This run uses the IHP SG13G2 PDK with a modified .lib file. The gates' delay, capacitance and power values were changed, so the results differ from those of the original IHP SG13G2. The other PDK files (.lef, .gds, wire RC) are unchanged.

`src/rtl/oled_pkg.sv`:
```
// Shared definitions for the SSD1306 command sequencer: command byte constants,
// init sequence length, FSM state encoding and the blink byte helper.
package oled_pkg;

  localparam int unsigned INIT_LEN = 25;
  localparam int unsigned IDX_W    = 5;
  localparam int unsigned BYTE_W   = 8;

  // SSD1306 command and argument bytes
  localparam logic [7:0] CMD_DISP_OFF      = 8'hAE;
  localparam logic [7:0] CMD_DISP_ON       = 8'hAF;
  localparam logic [7:0] CMD_NORM          = 8'hA6;
  localparam logic [7:0] CMD_INV           = 8'hA7;
  localparam logic [7:0] CMD_CLK_DIV       = 8'hD5;
  localparam logic [7:0] ARG_CLK_DIV       = 8'h80;
  localparam logic [7:0] CMD_MUX_RATIO     = 8'hA8;
  localparam logic [7:0] ARG_MUX_64        = 8'h3F;
  localparam logic [7:0] CMD_DISP_OFFSET   = 8'hD3;
  localparam logic [7:0] ARG_ZERO          = 8'h00;
  localparam logic [7:0] CMD_START_LINE    = 8'h40;
  localparam logic [7:0] CMD_CHARGE_PUMP   = 8'h8D;
  localparam logic [7:0] ARG_PUMP_ON       = 8'h14;
  localparam logic [7:0] CMD_MEM_MODE      = 8'h20;
  localparam logic [7:0] CMD_SEG_REMAP     = 8'hA1;
  localparam logic [7:0] CMD_COM_SCAN_DEC  = 8'hC8;
  localparam logic [7:0] CMD_COM_PINS      = 8'hDA;
  localparam logic [7:0] ARG_COM_PINS      = 8'h12;
  localparam logic [7:0] CMD_CONTRAST      = 8'h81;
  localparam logic [7:0] ARG_CONTRAST      = 8'hCF;
  localparam logic [7:0] CMD_PRECHARGE     = 8'hD9;
  localparam logic [7:0] ARG_PRECHARGE     = 8'hF1;
  localparam logic [7:0] CMD_VCOMH         = 8'hDB;
  localparam logic [7:0] ARG_VCOMH         = 8'h40;
  localparam logic [7:0] CMD_RESUME_RAM    = 8'hA4;
  localparam logic [7:0] CMD_NOP           = 8'hE3;
  localparam logic [7:0] CTRL_CMD_STREAM   = 8'h00;

  typedef enum logic [1:0] {
    S_IDLE = 2'd0,
    S_SEND = 2'd1,
    S_GAP  = 2'd2
  } state_t;

  // Next blink command: invert when currently normal, and vice versa
  function automatic logic [7:0] blink_cmd(input logic inv);
    return inv ? CMD_NORM : CMD_INV;
  endfunction

endpackage

```
`src/rtl/oled_init_rom.sv`:
```
// SSD1306 power-up command table.
// Ports:
//   i_idx   - 5-bit sequence index
//   o_cmd_c - command byte at that index (combinational); unused slots return NOP
module oled_init_rom
  import oled_pkg::*;
(
  input  logic [IDX_W-1:0]  i_idx,
  output logic [BYTE_W-1:0] o_cmd_c
);

  always_comb begin
    o_cmd_c = CMD_NOP;
    case (i_idx)
      5'd0:  o_cmd_c = CMD_DISP_OFF;
      5'd1:  o_cmd_c = CMD_CLK_DIV;
      5'd2:  o_cmd_c = ARG_CLK_DIV;
      5'd3:  o_cmd_c = CMD_MUX_RATIO;
      5'd4:  o_cmd_c = ARG_MUX_64;
      5'd5:  o_cmd_c = CMD_DISP_OFFSET;
      5'd6:  o_cmd_c = ARG_ZERO;
      5'd7:  o_cmd_c = CMD_START_LINE;
      5'd8:  o_cmd_c = CMD_CHARGE_PUMP;
      5'd9:  o_cmd_c = ARG_PUMP_ON;
      5'd10: o_cmd_c = CMD_MEM_MODE;
      5'd11: o_cmd_c = ARG_ZERO;
      5'd12: o_cmd_c = CMD_SEG_REMAP;
      5'd13: o_cmd_c = CMD_COM_SCAN_DEC;
      5'd14: o_cmd_c = CMD_COM_PINS;
      5'd15: o_cmd_c = ARG_COM_PINS;
      5'd16: o_cmd_c = CMD_CONTRAST;
      5'd17: o_cmd_c = ARG_CONTRAST;
      5'd18: o_cmd_c = CMD_PRECHARGE;
      5'd19: o_cmd_c = ARG_PRECHARGE;
      5'd20: o_cmd_c = CMD_VCOMH;
      5'd21: o_cmd_c = ARG_VCOMH;
      5'd22: o_cmd_c = CMD_RESUME_RAM;
      5'd23: o_cmd_c = CMD_NORM;
      5'd24: o_cmd_c = CMD_DISP_ON;
      default: o_cmd_c = CMD_NOP;
    endcase
  end

endmodule

```
`src/rtl/oled_cmd_sequencer.sv`:
```
// Command source for the I2C byte engine. Streams the SSD1306 power-up
// sequence one byte per transaction, then alternates INV/NORM to blink.
// Ports:
//   clk, rst_n   - system clock, async active-low reset
//   enable       - run permission, sampled in S_IDLE only
//   op_done      - engine completion pulse from the engine clock domain
//   address      - constant I2C write address
//   control      - constant command-stream control byte
//   data         - current command byte, stable while op_start is high
//   op_start     - transaction request
//   init_done    - all init bytes acknowledged
//   inverted     - 1 once INV was last acknowledged
//   timeout_err  - sticky op_done timeout flag
module oled_cmd_sequencer
  import oled_pkg::*;
#(
  parameter logic [7:0]  I2C_ADDR       = 8'h78,
  parameter logic [23:0] BLINK_PERIOD   = 24'd6_000_000,
  parameter logic [7:0]  GAP_CYCLES     = 8'd16,
  parameter logic [19:0] TIMEOUT_CYCLES = 20'd1_000_000
) (
  input  logic       clk,
  input  logic       rst_n,
  input  logic       enable,
  input  logic       op_done,
  output logic [7:0] address,
  output logic [7:0] control,
  output logic [7:0] data,
  output logic       op_start,
  output logic       init_done,
  output logic       inverted,
  output logic       timeout_err
);

  localparam int unsigned TO_W    = 20;
  localparam int unsigned GAP_W   = 8;
  localparam int unsigned BLINK_W = 24;
  localparam logic [IDX_W-1:0] LAST_IDX = IDX_W'(INIT_LEN - 1);

  state_t               r_state;
  logic [IDX_W-1:0]     r_rom_idx;
  logic [TO_W-1:0]      r_to_cnt;
  logic [GAP_W-1:0]     r_gap_cnt;
  logic [BLINK_W-1:0]   r_blink_cnt;
  logic                 r_op_start;
  logic [BYTE_W-1:0]    r_data;
  logic                 r_init_done;
  logic                 r_inverted;
  logic                 r_timeout_err;
  logic                 r_done_meta;
  logic                 r_done_sync;
  logic                 r_done_prev;

  state_t               w_state_nxt;
  logic [IDX_W-1:0]     w_rom_idx_nxt;
  logic [TO_W-1:0]      w_to_cnt_nxt;
  logic [GAP_W-1:0]     w_gap_cnt_nxt;
  logic [BLINK_W-1:0]   w_blink_cnt_nxt;
  logic                 w_op_start_nxt;
  logic [BYTE_W-1:0]    w_data_nxt;
  logic                 w_init_done_nxt;
  logic                 w_inverted_nxt;
  logic                 w_timeout_err_nxt;
  logic [BYTE_W-1:0]    w_rom_cmd;
  logic                 w_done_pulse;

  assign address     = I2C_ADDR;
  assign control     = CTRL_CMD_STREAM;
  assign data        = r_data;
  assign op_start    = r_op_start;
  assign init_done   = r_init_done;
  assign inverted    = r_inverted;
  assign timeout_err = r_timeout_err;

  oled_init_rom u_rom (
    .i_idx   (r_rom_idx),
    .o_cmd_c (w_rom_cmd)
  );

  // op_done crosses in from the engine domain: 2-flop sync plus rising-edge detect
  always_ff @(posedge clk or negedge rst_n) begin
    if (!rst_n) begin
      r_done_meta <= 1'b0;
      r_done_sync <= 1'b0;
      r_done_prev <= 1'b0;
    end else begin
      r_done_meta <= op_done;
      r_done_sync <= r_done_meta;
      r_done_prev <= r_done_sync;
    end
  end

  assign w_done_pulse = r_done_sync & ~r_done_prev;

  // State and registered outputs
  always_ff @(posedge clk or negedge rst_n) begin
    if (!rst_n) begin
      r_state       <= S_IDLE;
      r_rom_idx     <= '0;
      r_to_cnt      <= '0;
      r_gap_cnt     <= '0;
      r_blink_cnt   <= '0;
      r_op_start    <= 1'b0;
      r_data        <= CMD_DISP_OFF;
      r_init_done   <= 1'b0;
      r_inverted    <= 1'b0;
      r_timeout_err <= 1'b0;
    end else begin
      r_state       <= w_state_nxt;
      r_rom_idx     <= w_rom_idx_nxt;
      r_to_cnt      <= w_to_cnt_nxt;
      r_gap_cnt     <= w_gap_cnt_nxt;
      r_blink_cnt   <= w_blink_cnt_nxt;
      r_op_start    <= w_op_start_nxt;
      r_data        <= w_data_nxt;
      r_init_done   <= w_init_done_nxt;
      r_inverted    <= w_inverted_nxt;
      r_timeout_err <= w_timeout_err_nxt;
    end
  end

  // Next-state and next-output logic
  always_comb begin
    w_state_nxt       = r_state;
    w_rom_idx_nxt     = r_rom_idx;
    w_to_cnt_nxt      = r_to_cnt;
    w_gap_cnt_nxt     = r_gap_cnt;
    w_blink_cnt_nxt   = r_blink_cnt;
    w_op_start_nxt    = 1'b0;
    w_data_nxt        = r_data;
    w_init_done_nxt   = r_init_done;
    w_inverted_nxt    = r_inverted;
    w_timeout_err_nxt = r_timeout_err;

    case (r_state)
      S_IDLE: begin
        // Blink countdown only runs between transactions
        if (r_blink_cnt != '0) begin
          w_blink_cnt_nxt = r_blink_cnt - BLINK_W'(1);
        end
        if (enable && (!r_init_done || (r_blink_cnt == '0))) begin
          w_data_nxt     = r_init_done ? blink_cmd(r_inverted) : w_rom_cmd;
          w_op_start_nxt = 1'b1;
          w_to_cnt_nxt   = '0;
          w_state_nxt    = S_SEND;
        end
      end

      S_SEND: begin
        w_op_start_nxt = 1'b1;
        if (w_done_pulse) begin
          w_op_start_nxt = 1'b0;
          w_gap_cnt_nxt  = '0;
          w_state_nxt    = S_GAP;
          if (!r_init_done) begin
            // Index stops at the last entry instead of wrapping
            if (r_rom_idx == LAST_IDX) begin
              w_init_done_nxt = 1'b1;
            end else begin
              w_rom_idx_nxt = r_rom_idx + IDX_W'(1);
            end
          end else begin
            w_inverted_nxt  = ~r_inverted;
            w_blink_cnt_nxt = BLINK_PERIOD;
          end
        end else if (r_to_cnt == (TIMEOUT_CYCLES - TO_W'(1))) begin
          // Abandon without advancing so the same byte is retried
          w_op_start_nxt    = 1'b0;
          w_timeout_err_nxt = 1'b1;
          w_gap_cnt_nxt     = '0;
          w_state_nxt       = S_GAP;
        end else begin
          w_to_cnt_nxt = r_to_cnt + TO_W'(1);
        end
      end

      S_GAP: begin
        if (r_gap_cnt == (GAP_CYCLES - GAP_W'(1))) begin
          w_state_nxt = S_IDLE;
        end else begin
          w_gap_cnt_nxt = r_gap_cnt + GAP_W'(1);
        end
      end

      default: begin
        w_state_nxt = S_IDLE;
      end
    endcase
  end

endmodule

```
`config.mk`:
```
export PLATFORM = ihp-sg13g2
export DESIGN_NAME = oled_cmd_sequencer
export DESIGN_NICKNAME = d
export VERILOG_FILES = /design/src/rtl/oled_pkg.sv /design/src/rtl/oled_init_rom.sv /design/src/rtl/oled_cmd_sequencer.sv
export SDC_FILE = /design/constraint.sdc
export NUM_CORES = 1
export LEC_CHECK = 0
export ABC_AREA = 1
export BUFFER_PORTS_ARGS = -buffer_cell sg13g2_buf_2
export CORE_ASPECT_RATIO = 1.75
export CORE_MARGIN = 20
export CORE_UTILIZATION = 60
export CTS_BUF_LIST = sg13g2_buf_8
export CTS_CLUSTER_DIAMETER = 30
export DETAILED_ROUTE_END_ITERATION = 6
export GPL_ROUTABILITY_DRIVEN = 0
export LIB_FILES = /design/modified/sg13g2_stdcell_typ_1p20V_25C.lib
export PLACE_DENSITY_LB_ADDON = 0.05
export SLEW_MARGIN = 0
export SYNTH_ARGS = -nofsm -noshare
export SYNTH_HDL_FRONTEND = slang
export SYNTH_SLANG_ARGS = --single-unit
```
`constraint.sdc`:
```
create_clock -name clk -period 3.4 [get_ports clk]
set_clock_uncertainty 0.1 [all_clocks]
set_input_delay 0.68 -clock clk [delete_from_list [all_inputs] [get_ports clk]]
set_output_delay 0.68 -clock clk [all_outputs]
set_load 0.01 [all_outputs]
```
`ihp-sg13g2_excerpts/config.mk`:
```
# Excerpt of ihp-sg13g2/config.mk
# A value set with ?= is a default, which the design's own settings replace.
export DONT_USE_CELLS += \
sg13g2_lgcp_1 \
sg13g2_sighold \
sg13g2_slgcp_1 \
sg13g2_dfrbp_2
export CORE_MARGIN ?= 17.5
export PLACE_DENSITY ?= 0.65
export MIN_ROUTING_LAYER    ?= Metal2
export MAX_ROUTING_LAYER    ?= Metal5
```
`ihp-sg13g2_excerpts/tech.lef`:
```
# Excerpt of ihp-sg13g2/lef/sg13g2_tech.lef
LAYER Metal2
  TYPE ROUTING ;
  DIRECTION VERTICAL ;
  PITCH 0.48 ;
  WIDTH 0.20 ;
END Metal2
LAYER Metal3
  TYPE ROUTING ;
  DIRECTION HORIZONTAL ;
  PITCH 0.42 ;
  WIDTH 0.20 ;
END Metal3
LAYER Metal4
  TYPE ROUTING ;
  DIRECTION VERTICAL ;
  PITCH 0.48 ;
  WIDTH 0.20 ;
END Metal4
LAYER Metal5
  TYPE ROUTING ;
  DIRECTION HORIZONTAL ;
  PITCH 0.42 ;
  WIDTH 0.20 ;
END Metal5
# Excerpt of ihp-sg13g2/lef/sg13g2_stdcell.lef
SITE CoreSite
  CLASS CORE ;
  SIZE 0.48 BY 3.78 ;
END CoreSite
```
`ihp-sg13g2_excerpts/setRC.tcl`:
```
# Excerpt of ihp-sg13g2/setRC.tcl
# kohm/um and pF/um, for estimates until the routed wires are extracted.
set_layer_rc -layer Metal2 -resistance 2.53519E-03 -capacitance 1.69121E-04
set_layer_rc -layer Metal3 -resistance 1.54329E-03 -capacitance 1.82832E-04
set_layer_rc -layer Metal4 -resistance 6.31424E-04 -capacitance 1.66454E-04
set_layer_rc -layer Metal5 -resistance 6.84051E-04 -capacitance 8.57431E-05
set_wire_rc -signal -resistance 2.07259E-03 -capacitance 1.73072E-04
set_wire_rc -clock -resistance 2.48603E-03 -capacitance 1.44812E-04
```
`ihp-sg13g2_excerpts/modified/cells.lib`:
```
/* modified .lib (not the original values) */
/* An excerpt, not the whole library; the values are the modified ones that the flow read. Cells:
   for some kinds of gate, the type with the most total area after synthesis. It also covers part of
   the worst setup path after synthesis. Some of that path's arcs have their delay table, with only
   the index points near the path's slews and loads. The other tables are samples, cut to their
   first index points. Other cells, attributes and tables are omitted. */
/* /design/modified/sg13g2_stdcell_typ_1p20V_25C.lib (modified) */
library (sg13g2_stdcell_typ_1p20V_25C) {
  delay_model : table_lookup;
  capacitive_load_unit (1,pf);
  leakage_power_unit : "1pW";
  time_unit : "1ns";
  voltage_unit : "1V";
  nom_voltage : 1.2;
  power_lut_template (POWER_7x7ds1) {
    variable_1 : input_transition_time;
    variable_2 : total_output_net_capacitance;
  }
  lu_table_template (TIMING_DELAY_7x7ds1) {
    variable_1 : input_net_transition;
    variable_2 : total_output_net_capacitance;
  }
  power_lut_template (passive_POWER_7x1ds1) {
    variable_1 : input_transition_time;
  }
  cell (sg13g2_a21oi_1) {
    area : 9.072;
    cell_leakage_power : 183.163;
    pin (Y) {
      direction : "output";
      function : "!((A1*A2)+B1)";
      max_capacitance : 0.3;
      timing () {
        related_pin : "A2";
        timing_sense : negative_unate;
        timing_type : combinational;
        cell_rise (TIMING_DELAY_7x7ds1) {
          index_1 ("0.0186, 0.0966");
          index_2 ("0.001, 0.0234, 0.039");
          values ( \
            "0.0928579, 0.315102, 0.467789", \
            "0.14048, 0.371187, 0.524111" \
          );
        }
      }
    }
    pin (A1) {
      direction : "input";
      capacitance : 0.00289336;
      rise_capacitance : 0.00286648;
      fall_capacitance : 0.00292024;
    }
    pin (A2) {
      direction : "input";
      capacitance : 0.00292751;
      rise_capacitance : 0.00297199;
      fall_capacitance : 0.00288303;
    }
    pin (B1) {
      direction : "input";
      capacitance : 0.00276316;
      rise_capacitance : 0.00283085;
      fall_capacitance : 0.00269548;
    }
  }
  cell (sg13g2_and3_1) {
    area : 12.7008;
    cell_leakage_power : 133.462;
    pin (X) {
      direction : "output";
      function : "(A*B*C)";
      max_capacitance : 0.3;
      timing () {
        related_pin : "A";
        timing_sense : positive_unate;
        timing_type : combinational;
        cell_rise (TIMING_DELAY_7x7ds1) {
          index_1 ("0.0186, 0.0966, 0.174");
          index_2 ("0.001, 0.0234");
          values ( \
            "0.0970924, 0.178749", \
            "0.131436, 0.213643", \
            "0.156437, 0.240302" \
          );
        }
      }
    }
    pin (A) {
      direction : "input";
      capacitance : 0.00213;
      rise_capacitance : 0.00212402;
      fall_capacitance : 0.00213598;
    }
    pin (B) {
      direction : "input";
      capacitance : 0.0021121;
      rise_capacitance : 0.00214749;
      fall_capacitance : 0.00207672;
    }
    pin (C) {
      direction : "input";
      capacitance : 0.00211888;
      rise_capacitance : 0.00216435;
      fall_capacitance : 0.00207341;
    }
  }
  cell (sg13g2_buf_1) {
    area : 7.2576;
    cell_leakage_power : 138.999;
    pin (X) {
      direction : "output";
      function : "A";
      max_capacitance : 0.3;
    }
    pin (A) {
      direction : "input";
      capacitance : 0.00199178;
      rise_capacitance : 0.0020176;
      fall_capacitance : 0.00196596;
    }
  }
  cell (sg13g2_buf_8) {
    area : 23.5872;
    pin (X) {
      direction : "output";
      function : "A";
      max_capacitance : 2.4;
      timing () {
        related_pin : "A";
        timing_sense : positive_unate;
        timing_type : combinational;
        cell_rise (TIMING_DELAY_7x7ds1) {
          index_1 ("0.0186, 0.0966");
          index_2 ("0.001, 0.1872, 0.312");
          values ( \
            "0.0759837, 0.175047, 0.234706", \
            "0.127403, 0.228065, 0.287522" \
          );
        }
      }
    }
    pin (A) {
      direction : "input";
      capacitance : 0.00753789;
      rise_capacitance : 0.00766379;
      fall_capacitance : 0.00741199;
    }
  }
  cell (sg13g2_dfrbpq_1) {
    area : 48.9888;
    cell_leakage_power : 781.089;
    pin (Q) {
      direction : "output";
      function : "IQ";
      max_capacitance : 0.3;
      timing () {
        related_pin : "CLK";
        timing_sense : non_unate;
        timing_type : rising_edge;
        cell_fall (TIMING_DELAY_7x7ds1) {
          index_1 ("0.0186, 0.0966");
          index_2 ("0.001, 0.0234, 0.039");
          values ( \
            "0.228342, 0.309495, 0.360722", \
            "0.284003, 0.365342, 0.416772" \
          );
        }
      }
    }
    pin (CLK) {
      direction : "input";
      capacitance : 0.00238192;
      rise_capacitance : 0.00255364;
      fall_capacitance : 0.00218159;
      internal_power () {
        rise_power (passive_POWER_7x1ds1) {
          index_1 ("0.0186, 0.0966");
          values ( \
            "0.0181168, 0.0174832" \
          );
        }
      }
    }
    pin (D) {
      direction : "input";
      capacitance : 0.00122087;
      rise_capacitance : 0.0012122;
      fall_capacitance : 0.00122956;
    }
    pin (RESET_B) {
      direction : "input";
      capacitance : 0.00437453;
      rise_capacitance : 0.00438307;
      fall_capacitance : 0.00436741;
    }
    ff (IQ,IQN) {
      clear : "RESET_B'";
      clocked_on : "CLK";
      next_state : "D";
    }
  }
  cell (sg13g2_inv_1) {
    area : 5.4432;
    cell_leakage_power : 91.3546;
    pin (Y) {
      direction : "output";
      function : "!(A)";
      max_capacitance : 0.3;
    }
    pin (A) {
      direction : "input";
      capacitance : 0.00286745;
      rise_capacitance : 0.0029192;
      fall_capacitance : 0.00281571;
    }
  }
  cell (sg13g2_inv_4) {
    area : 10.8864;
    pin (Y) {
      direction : "output";
      function : "!(A)";
      max_capacitance : 1.2;
      timing () {
        related_pin : "A";
        timing_sense : negative_unate;
        timing_type : combinational;
        cell_rise (TIMING_DELAY_7x7ds1) {
          index_1 ("0.0186, 0.0966, 0.174");
          index_2 ("0.001, 0.0936");
          values ( \
            "0.021723, 0.109732", \
            "0.0403858, 0.164871", \
            "0.0493622, 0.208442" \
          );
        }
      }
    }
    pin (A) {
      direction : "input";
      capacitance : 0.0112211;
      rise_capacitance : 0.0114223;
      fall_capacitance : 0.0110198;
    }
  }
  cell (sg13g2_mux2_1) {
    area : 18.144;
    cell_leakage_power : 354.728;
    pin (X) {
      direction : "output";
      function : "(!S*A0)+(S*A1)";
      max_capacitance : 0.3;
      timing () {
        related_pin : "A0";
        timing_sense : positive_unate;
        timing_type : combinational;
        cell_rise (TIMING_DELAY_7x7ds1) {
          index_1 ("0.0186, 0.0966");
          index_2 ("0.001, 0.0234");
          values ( \
            "0.0972031, 0.184091", \
            "0.140898, 0.228195" \
          );
        }
      }
    }
    pin (A0) {
      direction : "input";
      capacitance : 0.00272494;
      rise_capacitance : 0.00276655;
      fall_capacitance : 0.00268332;
    }
    pin (A1) {
      direction : "input";
      capacitance : 0.00282692;
      rise_capacitance : 0.00286836;
      fall_capacitance : 0.00278547;
    }
    pin (S) {
      direction : "input";
      capacitance : 0.0049493;
      rise_capacitance : 0.00499466;
      fall_capacitance : 0.00490395;
    }
  }
  cell (sg13g2_nand2_1) {
    area : 7.2576;
    cell_leakage_power : 70.6837;
    pin (Y) {
      direction : "output";
      function : "!(A*B)";
      max_capacitance : 0.3;
      timing () {
        related_pin : "A";
        timing_sense : negative_unate;
        timing_type : combinational;
        cell_fall (TIMING_DELAY_7x7ds1) {
          index_1 ("0.0186, 0.0966, 0.174");
          index_2 ("0.001, 0.0234, 0.039");
          values ( \
            "0.0310538, 0.127866, 0.193519", \
            "0.0545191, 0.170567, 0.237082", \
            "0.0677459, 0.207234, 0.278296" \
          );
        }
      }
      internal_power () {
        related_pin : "B";
        rise_power (POWER_7x7ds1) {
          index_1 ("0.0186, 0.0966");
          index_2 ("0.001, 0.0234, 0.039");
          values ( \
            "0.0020716, 0.00222829, 0.00220208", \
            "0.00190959, 0.00208372, 0.00208924" \
          );
        }
      }
    }
    pin (A) {
      direction : "input";
      capacitance : 0.00320338;
      rise_capacitance : 0.00324968;
      fall_capacitance : 0.00315708;
    }
    pin (B) {
      direction : "input";
      capacitance : 0.00330571;
      rise_capacitance : 0.00343659;
      fall_capacitance : 0.00317482;
    }
  }
  cell (sg13g2_nor2_1) {
    area : 7.2576;
    cell_leakage_power : 99.5082;
    pin (Y) {
      direction : "output";
      function : "!(A+B)";
      max_capacitance : 0.3;
    }
    pin (A) {
      direction : "input";
      capacitance : 0.00334475;
      rise_capacitance : 0.0033134;
      fall_capacitance : 0.0033761;
    }
    pin (B) {
      direction : "input";
      capacitance : 0.00321097;
      rise_capacitance : 0.00329205;
      fall_capacitance : 0.00312987;
    }
  }
  cell (sg13g2_nor2_2) {
    area : 10.8864;
    pin (Y) {
      direction : "output";
      function : "!(A+B)";
      max_capacitance : 0.3;
      timing () {
        related_pin : "A";
        timing_sense : negative_unate;
        timing_type : combinational;
        cell_rise (TIMING_DELAY_7x7ds1) {
          index_1 ("0.0186, 0.0966");
          index_2 ("0.001, 0.0234");
          values ( \
            "0.0590919, 0.159305", \
            "0.0940921, 0.205347" \
          );
        }
      }
    }
    pin (A) {
      direction : "input";
      capacitance : 0.00638365;
      rise_capacitance : 0.00633336;
      fall_capacitance : 0.00643394;
    }
    pin (B) {
      direction : "input";
      capacitance : 0.00616475;
      rise_capacitance : 0.00632623;
      fall_capacitance : 0.00600326;
    }
  }
  cell (sg13g2_o21ai_1) {
    area : 9.072;
    cell_leakage_power : 132.972;
    pin (Y) {
      direction : "output";
      function : "!((A1+A2)*B1)";
      max_capacitance : 0.3;
      timing () {
        related_pin : "A1";
        timing_sense : negative_unate;
        timing_type : combinational;
        cell_rise (TIMING_DELAY_7x7ds1) {
          index_1 ("0.0186, 0.0966, 0.174");
          index_2 ("0.001, 0.0234, 0.039");
          values ( \
            "0.0621626, 0.207973, 0.307815", \
            "0.0886739, 0.23811, 0.338215", \
            "0.105912, 0.263901, 0.364373" \
          );
        }
      }
      internal_power () {
        related_pin : "B1";
        rise_power (POWER_7x7ds1) {
          index_1 ("0.0186, 0.0966");
          index_2 ("0.001, 0.0234");
          values ( \
            "0.00269278, 0.00350936", \
            "0.00244892, 0.00313407" \
          );
        }
      }
    }
    pin (A1) {
      direction : "input";
      capacitance : 0.00397843;
      rise_capacitance : 0.00408773;
      fall_capacitance : 0.00386913;
    }
    pin (A2) {
      direction : "input";
      capacitance : 0.00394191;
      rise_capacitance : 0.0041625;
      fall_capacitance : 0.00372132;
    }
    pin (B1) {
      direction : "input";
      capacitance : 0.00378736;
      rise_capacitance : 0.00389355;
      fall_capacitance : 0.00368118;
    }
  }
  cell (sg13g2_tiehi) {
    area : 7.2576;
    cell_leakage_power : 69.0987;
    pin (L_HI) {
      direction : "output";
      function : "1";
    }
  }
  cell (sg13g2_xnor2_1) {
    area : 14.5152;
    cell_leakage_power : 185.029;
    pin (Y) {
      direction : "output";
      function : "!(A^B)";
      max_capacitance : 0.3;
      timing () {
        related_pin : "A";
        timing_sense : non_unate;
        timing_type : combinational;
        cell_rise (TIMING_DELAY_7x7ds1) {
          index_1 ("0.0186, 0.0966, 0.174");
          index_2 ("0.001, 0.0234");
          values ( \
            "0.0641874, 0.21997", \
            "0.0966866, 0.257928", \
            "0.116876, 0.290713" \
          );
        }
      }
    }
    pin (A) {
      direction : "input";
      capacitance : 0.00500339;
      rise_capacitance : 0.00503293;
      fall_capacitance : 0.00497385;
    }
    pin (B) {
      direction : "input";
      capacitance : 0.0045286;
      rise_capacitance : 0.00454755;
      fall_capacitance : 0.00450964;
    }
  }
}
```
(results with the modified .lib)
* Cells and area after synthesis, for the excerpt's cell types
Instances and area:
- dfrbpq_1 | count 74, area of all instances 3625.2 um2
- o21ai_1 | count 83, area of all instances 753.0 um2
- nand2_1 | count 95, area of all instances 689.5 um2
- inv_1 | count 111, area of all instances 604.2 um2
- buf_1 | count 22, area of all instances 159.7 um2
- a21oi_1 | count 14, area of all instances 127.0 um2
- buf_8 | count 5, area of all instances 117.9 um2
- nor2_1 | count 16, area of all instances 116.1 um2
- nor2_2 | count 6, area of all instances 65.3 um2
- xnor2_1 | count 4, area of all instances 58.1 um2
- inv_4 | count 3, area of all instances 32.7 um2
- mux2_1 | count 1, area of all instances 18.1 um2
- and3_1 | count 1, area of all instances 12.7 um2
- tiehi | count 1, area of all instances 7.3 um2
- other types (15) | count 97, area of all instances 968.8 um2
- all cells | count 533, area of all instances 7355.5 um2

* Worst setup path after synthesis, arc by arc
Ideal clock, no wire load.
Launch: kind register to register, clock arrival at the launching flip-flop 0.0000 ns
Arcs:
- dfrbpq_1 | pins CLK->Q, transitions rise->fall, input transition 0.0000 ns, fanout 2, output load 0.0096 pF, cell delay 0.2462 ns
- nor2_2 | pins A->Y, transitions fall->rise, input transition 0.0580 ns, fanout 3, output load 0.0134 pF, cell delay 0.1353 ns
- nand2_2 | pins A->Y, transitions rise->fall, input transition 0.1164 ns, fanout 2, output load 0.0149 pF, cell delay 0.0930 ns
- inv_4 | pins A->Y, transitions fall->rise, input transition 0.0732 ns, fanout 2, output load 0.0105 pF, cell delay 0.0464 ns
- nand2_2 | pins A->Y, transitions rise->fall, input transition 0.0366 ns, fanout 2, output load 0.0149 pF, cell delay 0.0665 ns
- inv_4 | pins A->Y, transitions fall->rise, input transition 0.0602 ns, fanout 2, output load 0.0105 pF, cell delay 0.0427 ns
- nand2_2 | pins A->Y, transitions rise->fall, input transition 0.0336 ns, fanout 4, output load 0.0212 pF, cell delay 0.0802 ns
- inv_4 | pins A->Y, transitions fall->rise, input transition 0.0778 ns, fanout 2, output load 0.0074 pF, cell delay 0.0439 ns
- nand4_1 | pins A->Y, transitions rise->fall, input transition 0.0339 ns, fanout 3, output load 0.0133 pF, cell delay 0.1663 ns
- inv_2 | pins A->Y, transitions fall->rise, input transition 0.1870 ns, fanout 3, output load 0.0099 pF, cell delay 0.0857 ns
- nand4_1 | pins A->Y, transitions rise->fall, input transition 0.0714 ns, fanout 3, output load 0.0118 pF, cell delay 0.1687 ns
- nor2b_1 | pins A->Y, transitions fall->rise, input transition 0.1760 ns, fanout 1, output load 0.0032 pF, cell delay 0.1310 ns
- nand4_1 | pins A->Y, transitions rise->fall, input transition 0.1098 ns, fanout 3, output load 0.0095 pF, cell delay 0.1625 ns
- nand3_1 | pins A->Y, transitions fall->rise, input transition 0.1530 ns, fanout 1, output load 0.0077 pF, cell delay 0.0900 ns
- buf_8 | pins A->X, transitions rise->rise, input transition 0.0720 ns, fanout 7, output load 0.0338 pF, cell delay 0.1288 ns
- buf_8 | pins A->X, transitions rise->rise, input transition 0.0442 ns, fanout 10, output load 0.0370 pF, cell delay 0.1121 ns
- nand2_1 | pins A->Y, transitions rise->fall, input transition 0.0446 ns, fanout 1, output load 0.0029 pF, cell delay 0.0476 ns
- a21oi_1 | pins A2->Y, transitions fall->rise, input transition 0.0452 ns, fanout 1, output load 0.0012 pF, cell delay 0.1112 ns
End of the path: arrival 1.9582 ns, required time 3.1039 ns, path slack 1.1457 ns

(results with the modified .lib)
==> results.sh <==
export IMPL_status="complete, but fails checks"
export IMPL_violations="max-fanout violations"
export IMPL_power_internal_uw=3220
export IMPL_grt_usage_pct=7.24
export IMPL_core_area_sq_um=12000
export IMPL_die_area_sq_um=23100
export IMPL_synth_area_sq_um=7360
export IMPL_cts_root_buf="buf_8"
export IMPL_holdBufCountCts=0
export IMPL_setup_viol=0
export IMPL_clock_latency_ns=0.31
export IMPL_drt_first_pass_iters=7
export IMPL_postRouteAntennaNets=0
export IMPL_slew_violations=0
export IMPL_fanout_violations=1
export IMPL_final_hold_violation_count=0
export IMPL_cts_resized=0
export IMPL_swShare_pct=21.6
export IMPL_max_cap_viol_count=0
export IMPL_grt_max_degree=17
export IMPL_tns_ns=0
export IMPL_syn2layout_area_growth_pct=7.35
export IMPL_dpl_worst_slack_ns=0.684
export IMPL_syn_area_per_cell_sq_um=13.8
export IMPL_grt_pass1_vias=3199
export IMPL_route_final_wire_length_mm=11.6
export IMPL_htree_levels=4
export IMPL_grt_pass1_wl_mm=18.8
export IMPL_yosysWarnings=1
export IMPL_ys_types=29
export IMPL_vias_per_cell=5.81
export IMPL_routed_wl_metal3_mm=4.54
export IMPL_ioPinCount=32
export IMPL_synth_seq_area_share_pct=49.3
export IMPL_grt_overflow_total=0
export IMPL_n_antenna_cell=0
export IMPL_rows=38
export IMPL_leakage_uw=0.358
export IMPL_critPathArrivalTime_ns=2.75
export IMPL_worst_slack_ns=0.641
export IMPL_drc=0
export IMPL_relSlewSlack_pct=86.1
export IMPL_hpwl_mm=9.09
export IMPL_p_per_area_nw_per_um2=521
export IMPL_cts_tree="done"
export IMPL_tightest_slew_ns=0.348
export IMPL_avgRoutedWirePerCell_microns=19.9
export IMPL_drtIter0Drc=152
export IMPL_wl_metal2_mm=6.55
export IMPL_start_util_pct=61.3
export IMPL_clockBufferDepth=2
export IMPL_clock_fmax_mhz=362
export IMPL_cp_required_ns=3.40
export IMPL_endpoint_kind="flip-flop"
export IMPL_fin_crit_ns=2.76
export IMPL_worstSetupPathType="reg -> reg"
export IMPL_route_metal4_wl_microns=471
export IMPL_final_nets=581
export IMPL_cts_setup_buffers=0
export IMPL_cts_num_sinks=74
export IMPL_cts_buffers=17
export IMPL_r2r_cells=16
export IMPL_fin_crit_sh_pct=81.1
export IMPL_clock_power_share_pct=15.2
export IMPL_p_comb_share_pct=22.9
export IMPL_layout_commonest_cell="inv_1"
export IMPL_die_x_microns=124
export IMPL_num_vias=3376
export IMPL_seq_power_share_pct=61.9
export IMPL_n_tap_cell=0
export IMPL_hold_class="reg -> reg"
export IMPL_switching_power_uw=890
export IMPL_path_clk_slew_ns=0.04
export IMPL_drive_gt1_share_pct=9.81
export IMPL_dieHeight_microns=186
export IMPL_hold_depth=0
export IMPL_cp_start_kind="flip-flop"
export IMPL_place_port_buffers=15
export IMPL_cp_max_fo=8
export IMPL_synth_cells=533
export IMPL_ys_seq_elements=74
export IMPL_final_cell_mix="117 x inv_1, 95 x nand2_1, 83 x o21ai_1"
export IMPL_vdd_drop_max_uv=5050
export IMPL_antenna_found_initial=0
export IMPL_rsz0062_at_grt="false"
-- kinds of logic after synthesis --
logic type	count (synthesis)	synth area share (%)
compound gates	102	12.8
xor+xnor	4	0.789
buf+inv	150	13.6
flops	74	49.3
mux	1	0.247
other cells	2	0.197
simple gates	200	23.1
-- power by group through the flow --
stage	Sequential, uW	Clock, uW	Combinational [uW]
global placement	2570	0	928
finish	2550	624	942
detailed placement	2570	0	938
CTS	2550	636	943
global route	2560	666	1060
floorplan	2540	0	802
-- cells in the mapped netlist --
master	n	area share, %
a21o_1	2	0.35
a21oi_1	14	1.7
a21oi_2	1	0.20
a22oi_1	2	0.29
and2_1	1	0.12
and3_1	1	0.17
buf_1	22	2.2
buf_4	3	0.59
buf_8	5	1.6
dfrbpq_1	74	49
inv_1	111	8.2
inv_2	6	0.59
inv_4	3	0.44
mux2_1	1	0.25
nand2_1	95	9.4
nand2_2	8	1.2
nand2b_1	3	0.37
nand3_1	36	4.4
nand3b_1	1	0.17
nand4_1	25	3.7
nor2_1	16	1.6
nor2_2	6	0.89
nor2b_1	4	0.49
nor3_1	1	0.12
nor4_1	3	0.44
o21ai_1	83	10
tiehi	1	0.099
tielo	1	0.099
xnor2_1	4	0.79
-- flip-flops by register name, summed over array words and instances (netlist names) --
| signal | flops |
|---|---|
| timeout_err | 1 |
| r_done_sync | 1 |
| init_done | 1 |
| op_start | 1 |
| r_done_meta | 1 |
| r_to_cnt | 20 |
| r_rom_idx | 5 |
| r_state | 2 |
| r_gap_cnt | 8 |
| r_blink_cnt | 24 |
| data | 8 |
| r_done_prev | 1 |
| inverted | 1 |
-- metal layers --
| layer | track usage, % | vias up | share of wire (%) |
|---|---|---|---|
| Metal1 | - | 1810 | - |
| Metal2 | 20.4 | 1471 | 57 |
| Metal3 | 9.89 | 93 | 39 |
| Metal4 | 0.188 | 2 | 4.1 |
| Metal5 | 0 | - | 0.061 |
-- stage by stage --
step	total power [uW]	util (%)	cell area, sq um	cells	hold WS, ns
2_1_floorplan	3340	-	7460	547	0.174
3_3_place_gp	3500	62.2	7460	558	0.179
3_5_place_dp	3510	62.2	7460	558	0.186
4_1_cts	4130	65.8	7900	581	0.204
5_1_grt	4290	65.8	7900	581	0.211
6_report	4110	65.8	7900	581	0.201
-- final timing paths --
kind | start | to | slack, ns
max | r_blink_cnt[1] | r_to_cnt[3] | 0.64
min | r_done_meta | r_done_sync | 0.20
max reg2reg | r_blink_cnt[1] | r_to_cnt[3] | 0.64
min reg2reg | r_done_meta | r_done_sync | 0.20
max in group asynchronous | rst_n | r_blink_cnt[8] | 1.76
min in group asynchronous | rst_n | r_gap_cnt[7] | 0.59
-- final cells by class --
type / instances / area (sq um)
Sequential cell: 74 / 3630
Multi-Input combinational cell: 307 / 2710
Inverter: 120 / 680
Clock buffer: 17 / 401
Tie cell: 16 / 116
Fill cell: 628 / 4100
Clock inverter: 6 / 32.7
Timing Repair Buffer: 41 / 327
-- critical path, stage by stage (launching register included) --
cell and delay, ns:
dfrbpq_1 0.28, nor2_2 0.15, nand2_2 0.10, inv_4 0.05, nand2_2 0.07, inv_4 0.05, nand2_2 0.09, inv_4 0.05
nand4_1 0.19, inv_2 0.10, nand4_1 0.20, nor2b_1 0.16, nand4_1 0.20, nand3_1 0.19, buf_1 0.30, nand2_1 0.11
a21oi_1 0.17
Note: power is estimated with default switching activity, not from simulation.
